<file path="config.mk">
export PLATFORM = asap7
export DESIGN_NAME = mc_controller
export DESIGN_NICKNAME = d
export VERILOG_FILES = /design/src/rtl/mc_controller.sv
export SDC_FILE = /design/constraint.sdc
export NUM_CORES = 1
export LEC_CHECK = 0
export BUFFER_PORTS_ARGS = -buffer_cell BUFx2_ASAP7_75t_R
export CORE_AREA = 1 1 10.1 10.3
export CORNER = BC
export DETAILED_ROUTE_END_ITERATION = 8
export DIE_AREA = 0 0 11.1 11.3
export PLACE_DENSITY = 0.77
export REMOVE_ABC_BUFFERS = 1
export SKIP_CTS_REPAIR_TIMING = 1
export SYNTH_ARGS = -nofsm -noshare
export SYNTH_HDL_FRONTEND = slang
export SYNTH_SLANG_ARGS = --single-unit
</file>
<file path="constraint.sdc">
# times in ps, capacitances in fF
create_clock -name clk -period 300 [get_ports clk]
set_clock_uncertainty 5 [all_clocks]
set_input_delay 30 -clock clk [delete_from_list [all_inputs] [get_ports clk]]
set_output_delay 30 -clock clk [all_outputs]
set_load 5 [all_outputs]
</file>
<file path="src/rtl/mc_controller.sv">
// Multi-cycle MIPS control FSM sharing one memory port for fetch and data access.
// Optional macro BNE_EN adds bne (opcode 000101) as a branch-if-not-equal.
module mc_controller #(
    parameter int MEM_TIMEOUT = 16,
    parameter int RET_W       = 32
) (
    input  logic             clk,
    input  logic             rst,
    input  logic [31:0]      instr,
    input  logic             zero,
    input  logic             mem_ready,
    output logic             mem_req,
    output logic             memwrite,
    output logic             iord,
    output logic             irwrite,
    output logic             pcen,
    output logic [1:0]       pcsrc,
    output logic             alusrca,
    output logic [1:0]       alusrcb,
    output logic [2:0]       op,
    output logic             regwrite,
    output logic             regdst,
    output logic             mem2reg,
    output logic             fault,
    output logic [1:0]       fault_code,
    output logic [RET_W-1:0] retired,
    output logic [3:0]       state
);

    typedef enum logic [3:0] {
        S_FETCH  = 4'd0,
        S_DECODE = 4'd1,
        S_MEMADR = 4'd2,
        S_MEMRD  = 4'd3,
        S_MEMWB  = 4'd4,
        S_MEMWR  = 4'd5,
        S_EXEC_R = 4'd6,
        S_RWB    = 4'd7,
        S_EXEC_I = 4'd8,
        S_IWB    = 4'd9,
        S_BRANCH = 4'd10,
        S_JUMP   = 4'd11,
        S_FAULT  = 4'd12
    } state_t;

    localparam int CNT_W = (MEM_TIMEOUT > 1) ? $clog2(MEM_TIMEOUT + 1) : 1;

    state_t           state_q, state_d;
    logic [CNT_W-1:0] wait_q, wait_d;
    logic [RET_W-1:0] retired_q;
    logic             fault_q;
    logic [1:0]       fault_code_q, fault_code_d;
    logic             retire;
    logic             mem_wait;
    logic             timeout;

    logic       c_mem_req, c_memwrite, c_iord, c_irwrite, c_pcen;
    logic [1:0] c_pcsrc, c_alusrcb;
    logic       c_alusrca;
    logic [2:0] c_op;
    logic       c_regwrite, c_regdst, c_mem2reg;

    logic [5:0] opcode;
    logic [5:0] funct;
    logic       unused_instr_bits;

    assign opcode            = instr[31:26];
    assign funct             = instr[5:0];
    assign unused_instr_bits = ^instr[25:6];

    function automatic logic funct_legal(input logic [5:0] f);
        return (f == 6'b100000) || (f == 6'b100100) || (f == 6'b100101) ||
               (f == 6'b100010) || (f == 6'b101010);
    endfunction

    function automatic logic [2:0] funct_op(input logic [5:0] f);
        case (f)
            6'b100100: return 3'b100;
            6'b100101: return 3'b010;
            6'b100010: return 3'b011;
            6'b101010: return 3'b111;
            default:   return 3'b000;
        endcase
    endfunction

    assign mem_wait = ((state_q == S_FETCH) || (state_q == S_MEMRD) || (state_q == S_MEMWR))
                      && !mem_ready;
    // The limit is hit on the wait cycle that would bring the count up to MEM_TIMEOUT.
    assign timeout  = (MEM_TIMEOUT != 0) && mem_wait && (wait_q == CNT_W'(MEM_TIMEOUT - 1));

    always_comb begin
        state_d      = state_q;
        fault_code_d = fault_code_q;
        retire       = 1'b0;
        c_mem_req    = 1'b0;
        c_memwrite   = 1'b0;
        c_iord       = 1'b0;
        c_irwrite    = 1'b0;
        c_pcen       = 1'b0;
        c_pcsrc      = 2'b00;
        c_alusrca    = 1'b0;
        c_alusrcb    = 2'b00;
        c_op         = 3'b000;
        c_regwrite   = 1'b0;
        c_regdst     = 1'b0;
        c_mem2reg    = 1'b0;

        case (state_q)
            S_FETCH: begin
                c_mem_req = 1'b1;
                c_alusrcb = 2'b01;
                if (mem_ready) begin
                    c_irwrite = 1'b1;
                    c_pcen    = 1'b1;
                    state_d   = S_DECODE;
                end
            end
            S_DECODE: begin
                c_alusrcb = 2'b11;
                case (opcode)
                    6'b100011, 6'b101011: state_d = S_MEMADR;
                    6'b000000: begin
                        if (funct_legal(funct)) begin
                            state_d = S_EXEC_R;
                        end else begin
                            state_d      = S_FAULT;
                            fault_code_d = 2'b01;
                        end
                    end
                    6'b001000: state_d = S_EXEC_I;
                    6'b000100: state_d = S_BRANCH;
`ifdef BNE_EN
                    6'b000101: state_d = S_BRANCH;
`endif
                    6'b000010: state_d = S_JUMP;
                    default: begin
                        state_d      = S_FAULT;
                        fault_code_d = 2'b01;
                    end
                endcase
            end
            S_MEMADR: begin
                c_alusrca = 1'b1;
                c_alusrcb = 2'b10;
                state_d   = opcode[3] ? S_MEMWR : S_MEMRD;
            end
            S_MEMRD: begin
                c_mem_req = 1'b1;
                c_iord    = 1'b1;
                if (mem_ready) state_d = S_MEMWB;
            end
            S_MEMWB: begin
                c_regwrite = 1'b1;
                c_mem2reg  = 1'b1;
                state_d    = S_FETCH;
                retire     = 1'b1;
            end
            S_MEMWR: begin
                c_mem_req  = 1'b1;
                c_memwrite = 1'b1;
                c_iord     = 1'b1;
                if (mem_ready) begin
                    state_d = S_FETCH;
                    retire  = 1'b1;
                end
            end
            S_EXEC_R: begin
                c_alusrca = 1'b1;
                c_op      = funct_op(funct);
                state_d   = S_RWB;
            end
            S_RWB: begin
                c_regwrite = 1'b1;
                c_regdst   = 1'b1;
                state_d    = S_FETCH;
                retire     = 1'b1;
            end
            S_EXEC_I: begin
                c_alusrca = 1'b1;
                c_alusrcb = 2'b10;
                state_d   = S_IWB;
            end
            S_IWB: begin
                c_regwrite = 1'b1;
                state_d    = S_FETCH;
                retire     = 1'b1;
            end
            S_BRANCH: begin
                c_alusrca = 1'b1;
                c_op      = 3'b011;
                c_pcsrc   = 2'b01;
`ifdef BNE_EN
                c_pcen    = opcode[0] ? ~zero : zero;
`else
                c_pcen    = zero;
`endif
                state_d   = S_FETCH;
                retire    = 1'b1;
            end
            S_JUMP: begin
                c_pcsrc = 2'b10;
                c_pcen  = 1'b1;
                state_d = S_FETCH;
                retire  = 1'b1;
            end
            default: ;
        endcase

        if (timeout) begin
            state_d      = S_FAULT;
            fault_code_d = 2'b10;
        end

        if (state_d != state_q) begin
            wait_d = '0;
        end else if (mem_wait) begin
            wait_d = wait_q + 1'b1;
        end else begin
            wait_d = wait_q;
        end
    end

    always_ff @(posedge clk) begin
        if (rst) begin
            state_q      <= S_FETCH;
            wait_q       <= '0;
            retired_q    <= '0;
            fault_q      <= 1'b0;
            fault_code_q <= 2'b00;
        end else begin
            state_q      <= state_d;
            wait_q       <= wait_d;
            fault_q      <= fault_q | (state_d == S_FAULT);
            fault_code_q <= fault_code_d;
            if (retire) retired_q <= retired_q + 1'b1;
        end
    end

    // Reset suppresses every control strobe so no request escapes mid-instruction.
    assign mem_req    = c_mem_req  & ~rst;
    assign memwrite   = c_memwrite & ~rst;
    assign iord       = c_iord     & ~rst;
    assign irwrite    = c_irwrite  & ~rst;
    assign pcen       = c_pcen     & ~rst;
    assign pcsrc      = c_pcsrc    & {2{~rst}};
    assign alusrca    = c_alusrca  & ~rst;
    assign alusrcb    = c_alusrcb  & {2{~rst}};
    assign op         = c_op       & {3{~rst}};
    assign regwrite   = c_regwrite & ~rst;
    assign regdst     = c_regdst   & ~rst;
    assign mem2reg    = c_mem2reg  & ~rst;
    assign fault      = fault_q;
    assign fault_code = fault_code_q;
    assign retired    = retired_q;
    assign state      = state_q;

endmodule

</file>
# == Word level (Yosys, flattened, before mapping) ==
# Index checks and enable logic that the tools add are counted.
# classes
n_addsub,2
eq_ne,27
muxes,27
bitwise,15
reduce_logical,24
# op_table
op,n
6-bit equality test (second input constant),7
32-bit by 1-bit adder with 32-bit output (second input constant),1
4-bit case mux with 8 select lines,1
4-bit equality test (second input constant),5
4-bit 2-to-1 mux,5
4-bit case mux with 5 select lines,1
4-bit by 3-bit equality test with 1-bit output (second input constant),4
3-bit case mux with 4 select lines,1
2-bit OR reduction,5
5-bit OR reduction,2
1-bit AND,9
1-bit 2-to-1 mux,9
4-bit by 2-bit equality test with 1-bit output (second input constant),2
2-bit case mux with 2 select lines,2
6-bit by 2-bit equality test with 1-bit output (second input constant),1
6-bit by 3-bit equality test with 1-bit output (second input constant),1
6-bit by 4-bit equality test with 1-bit output (second input constant),1
6-bit zero test,1
1-bit logical OR,6
2-bit 2-to-1 mux,3
2-bit case mux with 3 select lines,1
3-bit case mux with 2 select lines,1
3-bit AND reduction,2
3-bit OR reduction,2
other kinds (19),22
# word_totals
register_bits,44
out_inout_bits,55
wordCells,101

# == Depth between registers and ports, before layout ==
# Gate-level depths: netlist (run 1).
# depth
ltp_word,11
depth_mapped,9
depth_no_buf,7

# == Worst setup path before layout (run 1) ==
# OpenSTA, ideal clock, no wires.
# synth_timing
kind,register to register
startpoint,"reg state_q[1], in the netlist state[1]"
endpoint,"reg retired_q[28], in the netlist retired[28]"
arrival_time_ps,243.5
slack_ps,36.5
stages_incl_launch_ff,9
cell_sequence,DFFHQNx1 > INVx3 > AO21x1 > OA21x2 > OR5x2 > BUFx6f > OR5x1 > XNOR2x1 > AND2x4
# synth_via
elab_chain_len,3
elab_cells_between_ends,8
classes_between,eq/ne: 6; mux: 1; reduce/logical: 1
# synth_lines
element,line_no,source
"start, declared",48,"state_t state_q, state_d;"
"start signal, assigned",231,state_q <= state_d;
4-bit by 3-bit equality test with 1-bit output or 4-bit equality test (tied branches),108,case (state_q)
5-bit OR reduction (no source line),-,
1-bit case mux with 2 select lines *,108,
"end signal, assigned",235,if (retire) retired_q <= retired_q + 1'b1;
"end, declared",50,logic [RET_W-1:0] retired_q;
# Mark *: on every way between the ends. The rest lies on a longest branch, timed or not.
# A chain may end at the register's enable or synchronous reset.

# == Worst setup path after layout (run 1) ==
# layout_timing
startpoint,"reg state_q[3], in the netlist state[3]"
endpoint,out op[1]
# layout_via
elab_chain_len,3
elab_cells_between_ends,4
classes_between,eq/ne: 2; mux: 1; bitwise: 1
# layout_lines
element,line_no,source
4-bit equality test or 4-bit by 3-bit equality test with 1-bit output (tied branches),108,
3-bit case mux with 2 select lines *,108,
3-bit AND *,248,assign op = c_op & {3{~rst}};
"end, declared",20,"output logic [2:0] op,"
# Marks and branches as above.

==> metrics, run 1 <==
status=complete, no violations; #FFs+latches synth=44; CTS max path bufs=2; post-synth top area cell=DFFHQNx1; Post-synth top cells=INVx1 (51), DFFHQNx1 (44), AND3x1 (32), OR3x1 (24), AND2x2 (23); DR pass1 iterations=2; pre-CTS setup slack=28.96 ps; drt wl/cell=1.613 um; Pins Over Slew Limit=0; M4 routed WL=82 um; actual slew at the worst max-slew pin=85.51 ps; Critical Path Sink Type=primary output; RSZ-0062 raised after global routing=no; Final HPWL DP=599.3 um; initial core utilization=48.81%; fraction of layout cells with a size suffix above 1=38.59%; internal power=0.0003529 W; CP Data Arrival Time=243 ps; Synth top area share=31.56%; Setup-failing EPs final=0; Die ar.=125.4 um^2; placed cell count=472; core area=83.28 um^2; Avg Cell Area, Syn=0.1189 um^2; Crit Path Class=reg -> out; iteration-0 DRC count of the detailed router=110; register area share after synthesis=31.56%; final worst path period share=92.68%; CP Launch Type=flip-flop; M3 wire len=378 um; global route overflow=0; critical path peak fanout=12; global placer's final weighted congestion=0.5525; highest routed layer=M5; switching share of power=35.68%; GRT Total Usage=7.626%; Routed WL=774 um; Worst Hold Class=in -> reg; fin nets=447; width of the die=11.10 um; Clk pwr share=20.4%; Post-Layout Cell Count=480; ranking of synthesized cells by area=DFFHQNx1 (32%), AND3x1 (6.9%), INVx1 (5.5%), OR3x1 (5.2%), AND2x2 (4.9%); pin count of the biggest net entering global routing=42; async set or reset register ratio after synthesis=0%; CTS Buf Count=5; DP Area=47.12 um^2; clock sink count=44; min Tclk post-route=278.1 ps; fin area=47.78 um^2; Area growth syn-to-layout=17.54%; Static Leakage=31.01 nW; Final ANT Viol Nets=0; IO Pins=91; vias in the first global route=3068; Die H=11.30 um; std cell rows=34; Mapped Area=40.65 um^2; max cap viols=0; Yosys Warn Count=1; Peak Freq=3.596 GHz; VDD IR max=2895 uV; setup ws final=21.95 ps; drt drc=0; combinational power share=35.4%; register clock-pin slew on the reported worst setup and hold paths=30 ps; routed length on M2=288 um; sequential share of power=44.2%; Vias/cell=6.554; worst skew pair latency=41 ps; first-pass GRT wire length=1287 um; I/O Buffers=70; PD cells=11490 mW/mm^2; Post-synth top flop=DFFHQNx1; Slew HR=73.28%; Fin. Hold Viols=0; required time worst endpoint=265 ps; most frequent cell after synthesis=INVx1; Final TNS setup=0 ps; fillcell total=467; Synth cell types=41; Via Count=3146; Sw Pwr=0.0001958 W; # diodes=0; clock root cell=BUFx2; Syn Inst Count=342; H-Tree Depth=2; CTS tree=built
-- metrics by stage --
stage	utilization, %	hold slack [ps]	total power [W]
after CTS	57.37	1.193	0.0005517
after global routing	57.37	1.048	0.0005657
after global placement	56.58	36.06	0.0004446
after floorplan	-	19.73	0.0004020
final	57.37	2.351	0.0005488
after detailed placement	56.58	36.08	0.0004455
-- final cells by class --
class / count / area (um^2) / share of cell area [%]
tap: 68 / 1.983 / 4.150
clock inverter: 2 / 0.1750 / 0.3662
inverter: 53 / 2.406 / 5.035
timing repair buffer: 79 / 5.890 / 12.33
multi-input combinational: 228 / 24.01 / 50.26
sequential: 44 / 12.83 / 26.85
clock buffer: 6 / 0.4811 / 1.007
-- layout by cell type, fill, tap and decap left out, types with 4 or more instances in the layout --
| cell | Yosys | routed |
|---|---|---|
| XOR2x2 | 5 | 5 |
| AOI21x1 | 4 | 4 |
| AND4x1 | 7 | 7 |
| XNOR2x2 | 5 | 5 |
| OR5x1 | 7 | 7 |
| BUFx2 | 14 | 75 |
| OR4x1 | 9 | 9 |
| AND3x1 | 32 | 32 |
| BUFx3 | 1 | 9 |
| OA21x2 | 6 | 6 |
| OR3x1 | 24 | 24 |
| NOR2x1 | 9 | 9 |
| OA211x2 | 9 | 9 |
| AND2x2 | 23 | 23 |
| OR2x2 | 9 | 9 |
| OAI21x1 | 14 | 14 |
| DFFHQNx1 | 44 | 44 |
| NAND2x1 | 12 | 12 |
| INVx1 | 51 | 51 |
| AO21x1 | 18 | 18 |
| XNOR2x1 | 8 | 8 |
-- power by group through the flow --
stage               clock network (W)  logic [W]  registers (W)
floorplan                           0   0.000143       0.000259
global placement                    0   0.000193       0.000251
detailed placement                  0   0.000194       0.000251
CTS                          0.000115   0.000195       0.000242
global route                 0.000120   0.000202       0.000243
finish                       0.000112   0.000194       0.000242
-- flip-flops by register name (all words and copies together) (netlist names) --
name        flops
fault           1
retired        32
wait_q          5
state           4
fault_code      2
-- critical path, cell delays in order, from the launching register on --
cell	delay, ps
DFFHQNx1	59
INVx1	37
OR3x1	36
INVx1	14
AO21x1	18
OA21x2	16
BUFx2	19
-- metal layers --
metal	GRT usage [%]	vias to the layer above
M7	0	-
M6	0	0
M5	1.911	0
M4	3.746	24
M3	15.68	156
M2	15.77	1667
M1	-	1299
-- final timing paths --
check / cells past startpoint / to / start / slack, ps
setup reg to reg: 7 / retired[31] / state[0] / 28
hold / removal: 2 / state[3] / rst / 2
hold reg to reg: 1 / fault_code[0] / fault_code[0] / 37
setup / recovery: 6 / op[1] / state[3] / 22
-- cells by family after synthesis --
group	share of synthesized area [%]
compound gates	17.11
xor+xnor	7.389
buf+inv	9.362
flops	31.56
simple gates	34.58
Note: power is estimated with default switching activity, not from simulation.
==> run 2, diff against run 1 <==
--- a/config.mk
+++ b/config.mk
@@ -6,12 +6,13 @@
 export NUM_CORES = 1
 export LEC_CHECK = 0
 export BUFFER_PORTS_ARGS = -buffer_cell BUFx2_ASAP7_75t_R
-export CORE_AREA = 1 1 10.1 10.3
+export CELL_PAD_IN_SITES_DETAIL_PLACEMENT = 1
+export CELL_PAD_IN_SITES_GLOBAL_PLACEMENT = 2
+export CORE_AREA = 1 1 12.4 12.6
 export CORNER = BC
 export DETAILED_ROUTE_END_ITERATION = 8
-export DIE_AREA = 0 0 11.1 11.3
-export PLACE_DENSITY = 0.77
-export REMOVE_ABC_BUFFERS = 1
+export DIE_AREA = 0 0 13.4 13.6
+export PLACE_DENSITY_LB_ADDON = 0.1
 export SKIP_CTS_REPAIR_TIMING = 1
 export SYNTH_ARGS = -nofsm -noshare
 export SYNTH_HDL_FRONTEND = slang
==> metrics, run 2 (synthesis gave the netlist of run 1 again) <==
sequential share of power=39.7% (-4.5 points); # diodes=0 (unchanged); combinational power share=31.9% (-3.5 points); Min-Delay Endpoint=wait_q[0]; CTS max path bufs=2 (unchanged); Slew HR=77.20% (+3.9 points); register clock-pin slew on the reported worst setup and hold paths=19 ps (-11 ps); Final TNS setup=0 ps (unchanged); worst r2r src=state[0]; Die H=13.60 um (+20%); FF-to-FF path depth=8 (+1); drt wl/cell=1.845 um (+14%); Via Count=3176 (+0.95%); Area growth syn-to-layout=20.05%; CP Data Arrival Time=311 ps (+68 ps); Vias/cell=6.390 (-2.5%); Routed WL=917 um (+18%); Setup-failing EPs final=0 (unchanged); width of the die=13.40 um (+21%); Worst Hold Class=in -> reg; Hold Path Depth=3 (+1); Final ANT Viol Nets=0 (unchanged); I/O Buffers=70 (unchanged); critical path peak fanout=10 (-2); Static Leakage=31.66 nW (+2.1%); Multi-input gate area=24.01 um^2 (unchanged); worst hold slack=5.447 ps (+3.096 ps); DR pass1 iterations=4 (+2); core area=128.6 um^2 (+54%); CTS Buf Count=5 (unchanged); final worst path period share=92.99% (+0.30 points); H-Tree Depth=2 (unchanged); iteration-0 DRC count of the detailed router=61 (-45%); status=complete, no violations; fillcell total=825 (+77%); CTS tree=built; clock sink count=44 (unchanged); hold_sp=mem_ready; switching share of power=32.53% (-3.1 points); min Tclk post-route=279.0 ps (+0.9024 ps); Pins Over Slew Limit=0 (unchanged); Final Power=0.0006122 W (+12%); first-pass GRT wire length=1470 um (+14%); initial core utilization=31.61% (-17 points); Fin. Hold Viols=0 (unchanged); std cell rows=42 (+24%); vias in the first global route=3132 (+2.1%); Crit Path Class=reg -> reg; Final HPWL DP=697.1 um (+16%); PD cells=12540 mW/mm^2 (+9.2%); actual slew at the worst max-slew pin=72.96 ps (-12.54 ps); RSZ-0062 raised after global routing=no; VDD IR max=3161 uV (+9.2%); most common cell after layout, fill and taps aside=BUFx2; Sw Pwr=0.0001991 W (+1.7%); Peak Freq=3.585 GHz (-0.32%); pin count of the biggest net entering global routing=38 (-9.5%); max cap viols=0 (unchanged); IO Pins=91 (unchanged); global route overflow=0 (unchanged); Critical Path Sink Type=flip-flop; RR Endpoint=retired[19]; Largest register FFs=32 (unchanged); clock root cell=BUFx4; Clk pwr share=28.4% (+8.0 points); Mapped Nets=378; GRT Total Usage=6.324% (-1.3 points); Die ar.=182.2 um^2 (+45%); Sequential Area=12.83 um^2 (unchanged); global placer's final weighted congestion=0.5300 (-4.1%); fin nets=448 (+0.22%); CP Launch Type=flip-flop; worst skew pair latency=44 ps (+3 ps); drt drc=0 (unchanged); required time worst endpoint=332 ps (+67 ps); most frequent cells in the layout=BUFx2 (72), INVx1 (51), DFFHQNx1 (44); internal power=0.0004130 W (+17%); Worst R2R Setup Slack=21 ps (-7 ps); fraction of layout cells with a size suffix above 1=38.74% (+0.15 points)
## run 2: changes by cell type in the layout (fill, tap and decap cells not counted), sizes merged
cell,previous run,this run
INV,55,53
BUF,85,88
## run 2: final cells by class
cell class,instances,share of cell area (%)
clock buffers,8,2.330
inverters,53,4.930
multi-input cells,228,49.21
flip-flops and latches,44,26.29
well taps,84,5.019
repair buffers,80,12.22
## run 2: per-layer routing
layer,vias to the layer above,track usage [%],wire length (um)
M7,-,0,0
M6,0,0,0
M5,0,2.542,40
M4,47,2.175,52
M3,117,12.24,439
M2,1708,13.94,385
M1,1304,-,-
## run 2: critical path, stage by stage (launching register included)
cell	delay, ps
DFFHQNx1	67
INVx5	16
AND3x1	24
OA21x2	27
OR5x2	49
BUFx3	24
OR4x1	31
XNOR2x1	10
AND2x2	16
## run 2: worst max-delay path by stage
stage / endpoint / from / cells after the start
finish: retired[19] / state[0] / 8
global placement: retired[16] / state[0] / 8
global route: retired[19] / state[0] / 8
CTS: retired[19] / state[0] / 8
floorplan: retired[28] / state[1] / 8
detailed placement: retired[19] / state[0] / 8
## run 2: per-stage QoR
step,worst slack (ps),utilization [%],area (um^2),instances
5_1_grt,12.74,37.95,48.80,497
3_5_place_dp,18.64,37.01,47.59,488
3_3_place_gp,18.15,37.01,47.59,488
6_report,21.04,37.95,48.80,497
4_1_cts,22.19,37.89,48.73,496
2_1_floorplan,36.55,-,40.65,342
## run 2: power by group through the flow
| stage | logic (W) | registers (W) | clock network, W |
|---|---|---|---|
| floorplan | 0.000166 | 0.000247 | 0 |
| global placement | 0.000196 | 0.000252 | 0 |
| detailed placement | 0.000196 | 0.000252 | 0 |
| CTS | 0.000196 | 0.000243 | 0.000179 |
| global route | 0.000205 | 0.000243 | 0.000185 |
| finish | 0.000195 | 0.000243 | 0.000174 |
==> run 3, diff against run 2 <==
--- a/config.mk
+++ b/config.mk
@@ -13,6 +13,7 @@
 export DETAILED_ROUTE_END_ITERATION = 8
 export DIE_AREA = 0 0 13.4 13.6
 export PLACE_DENSITY_LB_ADDON = 0.1
+export RECOVER_POWER = 100
 export SKIP_CTS_REPAIR_TIMING = 1
 export SYNTH_ARGS = -nofsm -noshare
 export SYNTH_HDL_FRONTEND = slang
==> metrics, run 3 (synthesis gave the netlist of run 1 again) <==
Peak Freq=3.542 GHz (-1.2%); required time worst endpoint=332 ps (about the same); Routed WL=916 um (-0.11%); CP endpoint=retired[19]; initial core utilization=31.61% (unchanged); hold_sp=mem_ready; RR Endpoint=retired[19]; worst skew pair latency=44 ps (about the same); drt drc=0 (unchanged); Final ANT Viol Nets=0 (unchanged); # diodes=0 (unchanged); drt wl/cell=1.843 um (-0.11%); Via Count=3173 (-0.094%); Fin. Hold Viols=0 (unchanged); CP Launch Type=flip-flop; CP Data Arrival Time=314 ps (+3 ps); critical path peak fanout=10 (unchanged); CTS max path bufs=2 (unchanged); Sequential Area=12.83 um^2 (unchanged); final worst path period share=94.11% (+1.1 points); Mapped Nets=378 (unchanged); Worst Hold Class=in -> reg; H-Tree Depth=2 (unchanged); Vias/cell=6.384 (about the same); std cell rows=42 (unchanged); Final TNS setup=0 ps (unchanged); crit path from=state[0]; VDD IR max=3160 uV (about the same); Worst path max stage delay=67 ps (about the same); fillcell total=830 (+0.61%); CP cell instances=INVx5, AND3x1, OA21x2, OR5x1, BUFx3, OR4x1, XNOR2x1, AND2x2; fraction of layout cells with a size suffix above 1=38.50% (-0.24 points); Post-Layout Cell Count=497 (unchanged); global placer's final weighted congestion=0.5300 (unchanged); core area=128.6 um^2 (unchanged); Final HPWL DP=697.1 um (unchanged); FF-to-FF path depth=8 (unchanged); vias in the first global route=3132 (unchanged); placed cell count=488 (unchanged); Final Power=0.0006109 W (-0.21%); DR pass1 iterations=4 (unchanged); actual slew at the worst max-slew pin=72.74 ps (-0.2271 ps); IO Pins=91 (unchanged); fin nets=448 (unchanged); Area growth syn-to-layout=19.84%; M3 wire len=436 um (-0.68%); Crit Path Class=reg -> reg; GRT Total Usage=6.324% (unchanged); max cap viols=0 (unchanged); Critical Path Sink Type=flip-flop; slowest CP cell=DFFHQNx1; pin count of the biggest net entering global routing=38 (unchanged); Multi-input gate area=24.00 um^2 (about the same); status=complete, no violations; worst hold slack=5.439 ps (-0.007750 ps); iteration-0 DRC count of the detailed router=61 (unchanged); Setup-failing EPs final=0 (unchanged); RSZ-0062 raised after global routing=no; Die H=13.60 um (unchanged); PD cells=12540 mW/mm^2 (about the same); Static Leakage=31.41 nW (-0.81%); global route overflow=0 (unchanged); post-layout util=37.88% (-0.068 points); CTS tree=built; CTS Buf Count=5 (unchanged); routed length on M2=387 um (+0.52%); first-pass GRT wire length=1470 um (unchanged); clock sink count=44 (unchanged); min Tclk post-route=282.3 ps (+3.373 ps); Pins Over Slew Limit=0 (unchanged); worst r2r src=state[0]; most common cell after layout, fill and taps aside=BUFx2; register clock-pin slew on the reported worst setup and hold paths=19 ps (about the same); I/O Buffers=70 (unchanged); most frequent cells in the layout=BUFx2 (77), INVx1 (51), DFFHQNx1 (44); M4 routed WL=51 um (-1.9%); Die ar.=182.2 um^2 (unchanged); width of the die=13.40 um (unchanged); clock root cell=BUFx4; Worst R2R Setup Slack=18 ps (-3 ps); Largest register FFs=32 (unchanged); Slew HR=77.27% (about the same)
[run 3: cell types whose count changed in the layout (fill, tap and decap cells not counted)]
cell and delta:
OR5x1 +1, BUFx3 -5, BUFx2 +5, OR5x2 -1
[run 3: layer usage]
layer	GRT usage (%)	part of all wire, %
M7	0	0
M6	0	0
M5	2.542	4.4
M4	2.175	5.6
M3	12.24	48
M2	13.94	42
[run 3: stage by stage]
step / cell area [um^2] / worst slack, ps
3_5_place_dp: 47.59 / 18.64
5_1_grt: 48.71 / 8.609
4_1_cts: 48.73 / 22.19
3_3_place_gp: 47.59 / 18.15
6_report: 48.71 / 17.67
2_1_floorplan: 40.65 / 36.55
[run 3: layout make-up]
cell class | instances | area share [%]
inverter | 53 | 4.939
multi-input combinational | 228 | 49.27
sequential | 44 | 26.34
clock buffer | 8 | 2.335
timing repair buffer | 80 | 12.09
tap | 84 | 5.028
[run 3: power by group]
| group | leakage, nW | internal [W] | switching (W) |
|---|---|---|---|
| logic | 23.2 | 0.0000823 | 0.000112 |
| clock network | 0.968 | 0.0000965 | 0.0000774 |
| registers | 7.25 | 0.000233 | 0.00000969 |
| total | 31.4 | 0.000412 | 0.000199 |
[run 3: worst min path at each step]
| stage | end | slack, ps | depth (start not counted) |
|---|---|---|---|
| global placement | fault_code[0] | 36 | 1 |
| finish | wait_q[0] | 5 | 3 |
| detailed placement | fault_code[0] | 36 | 1 |
| floorplan | fault_code[0] | 34 | 1 |
| CTS | state[3] | -1 | 2 |
| global route | wait_q[0] | 4 | 3 |
[run 3: worst max-delay path: cells and delay by family, from the launching register on]
| kind | cells | cell delay [ps] |
|---|---|---|
| and+or+nand+nor | 4 | 121 |
| DFF | 1 | 67 |
| buffers and inverters | 2 | 43 |
| AOI/OAI and AO/OA | 1 | 27 |
| xor gates and xnor gates | 1 | 10 |
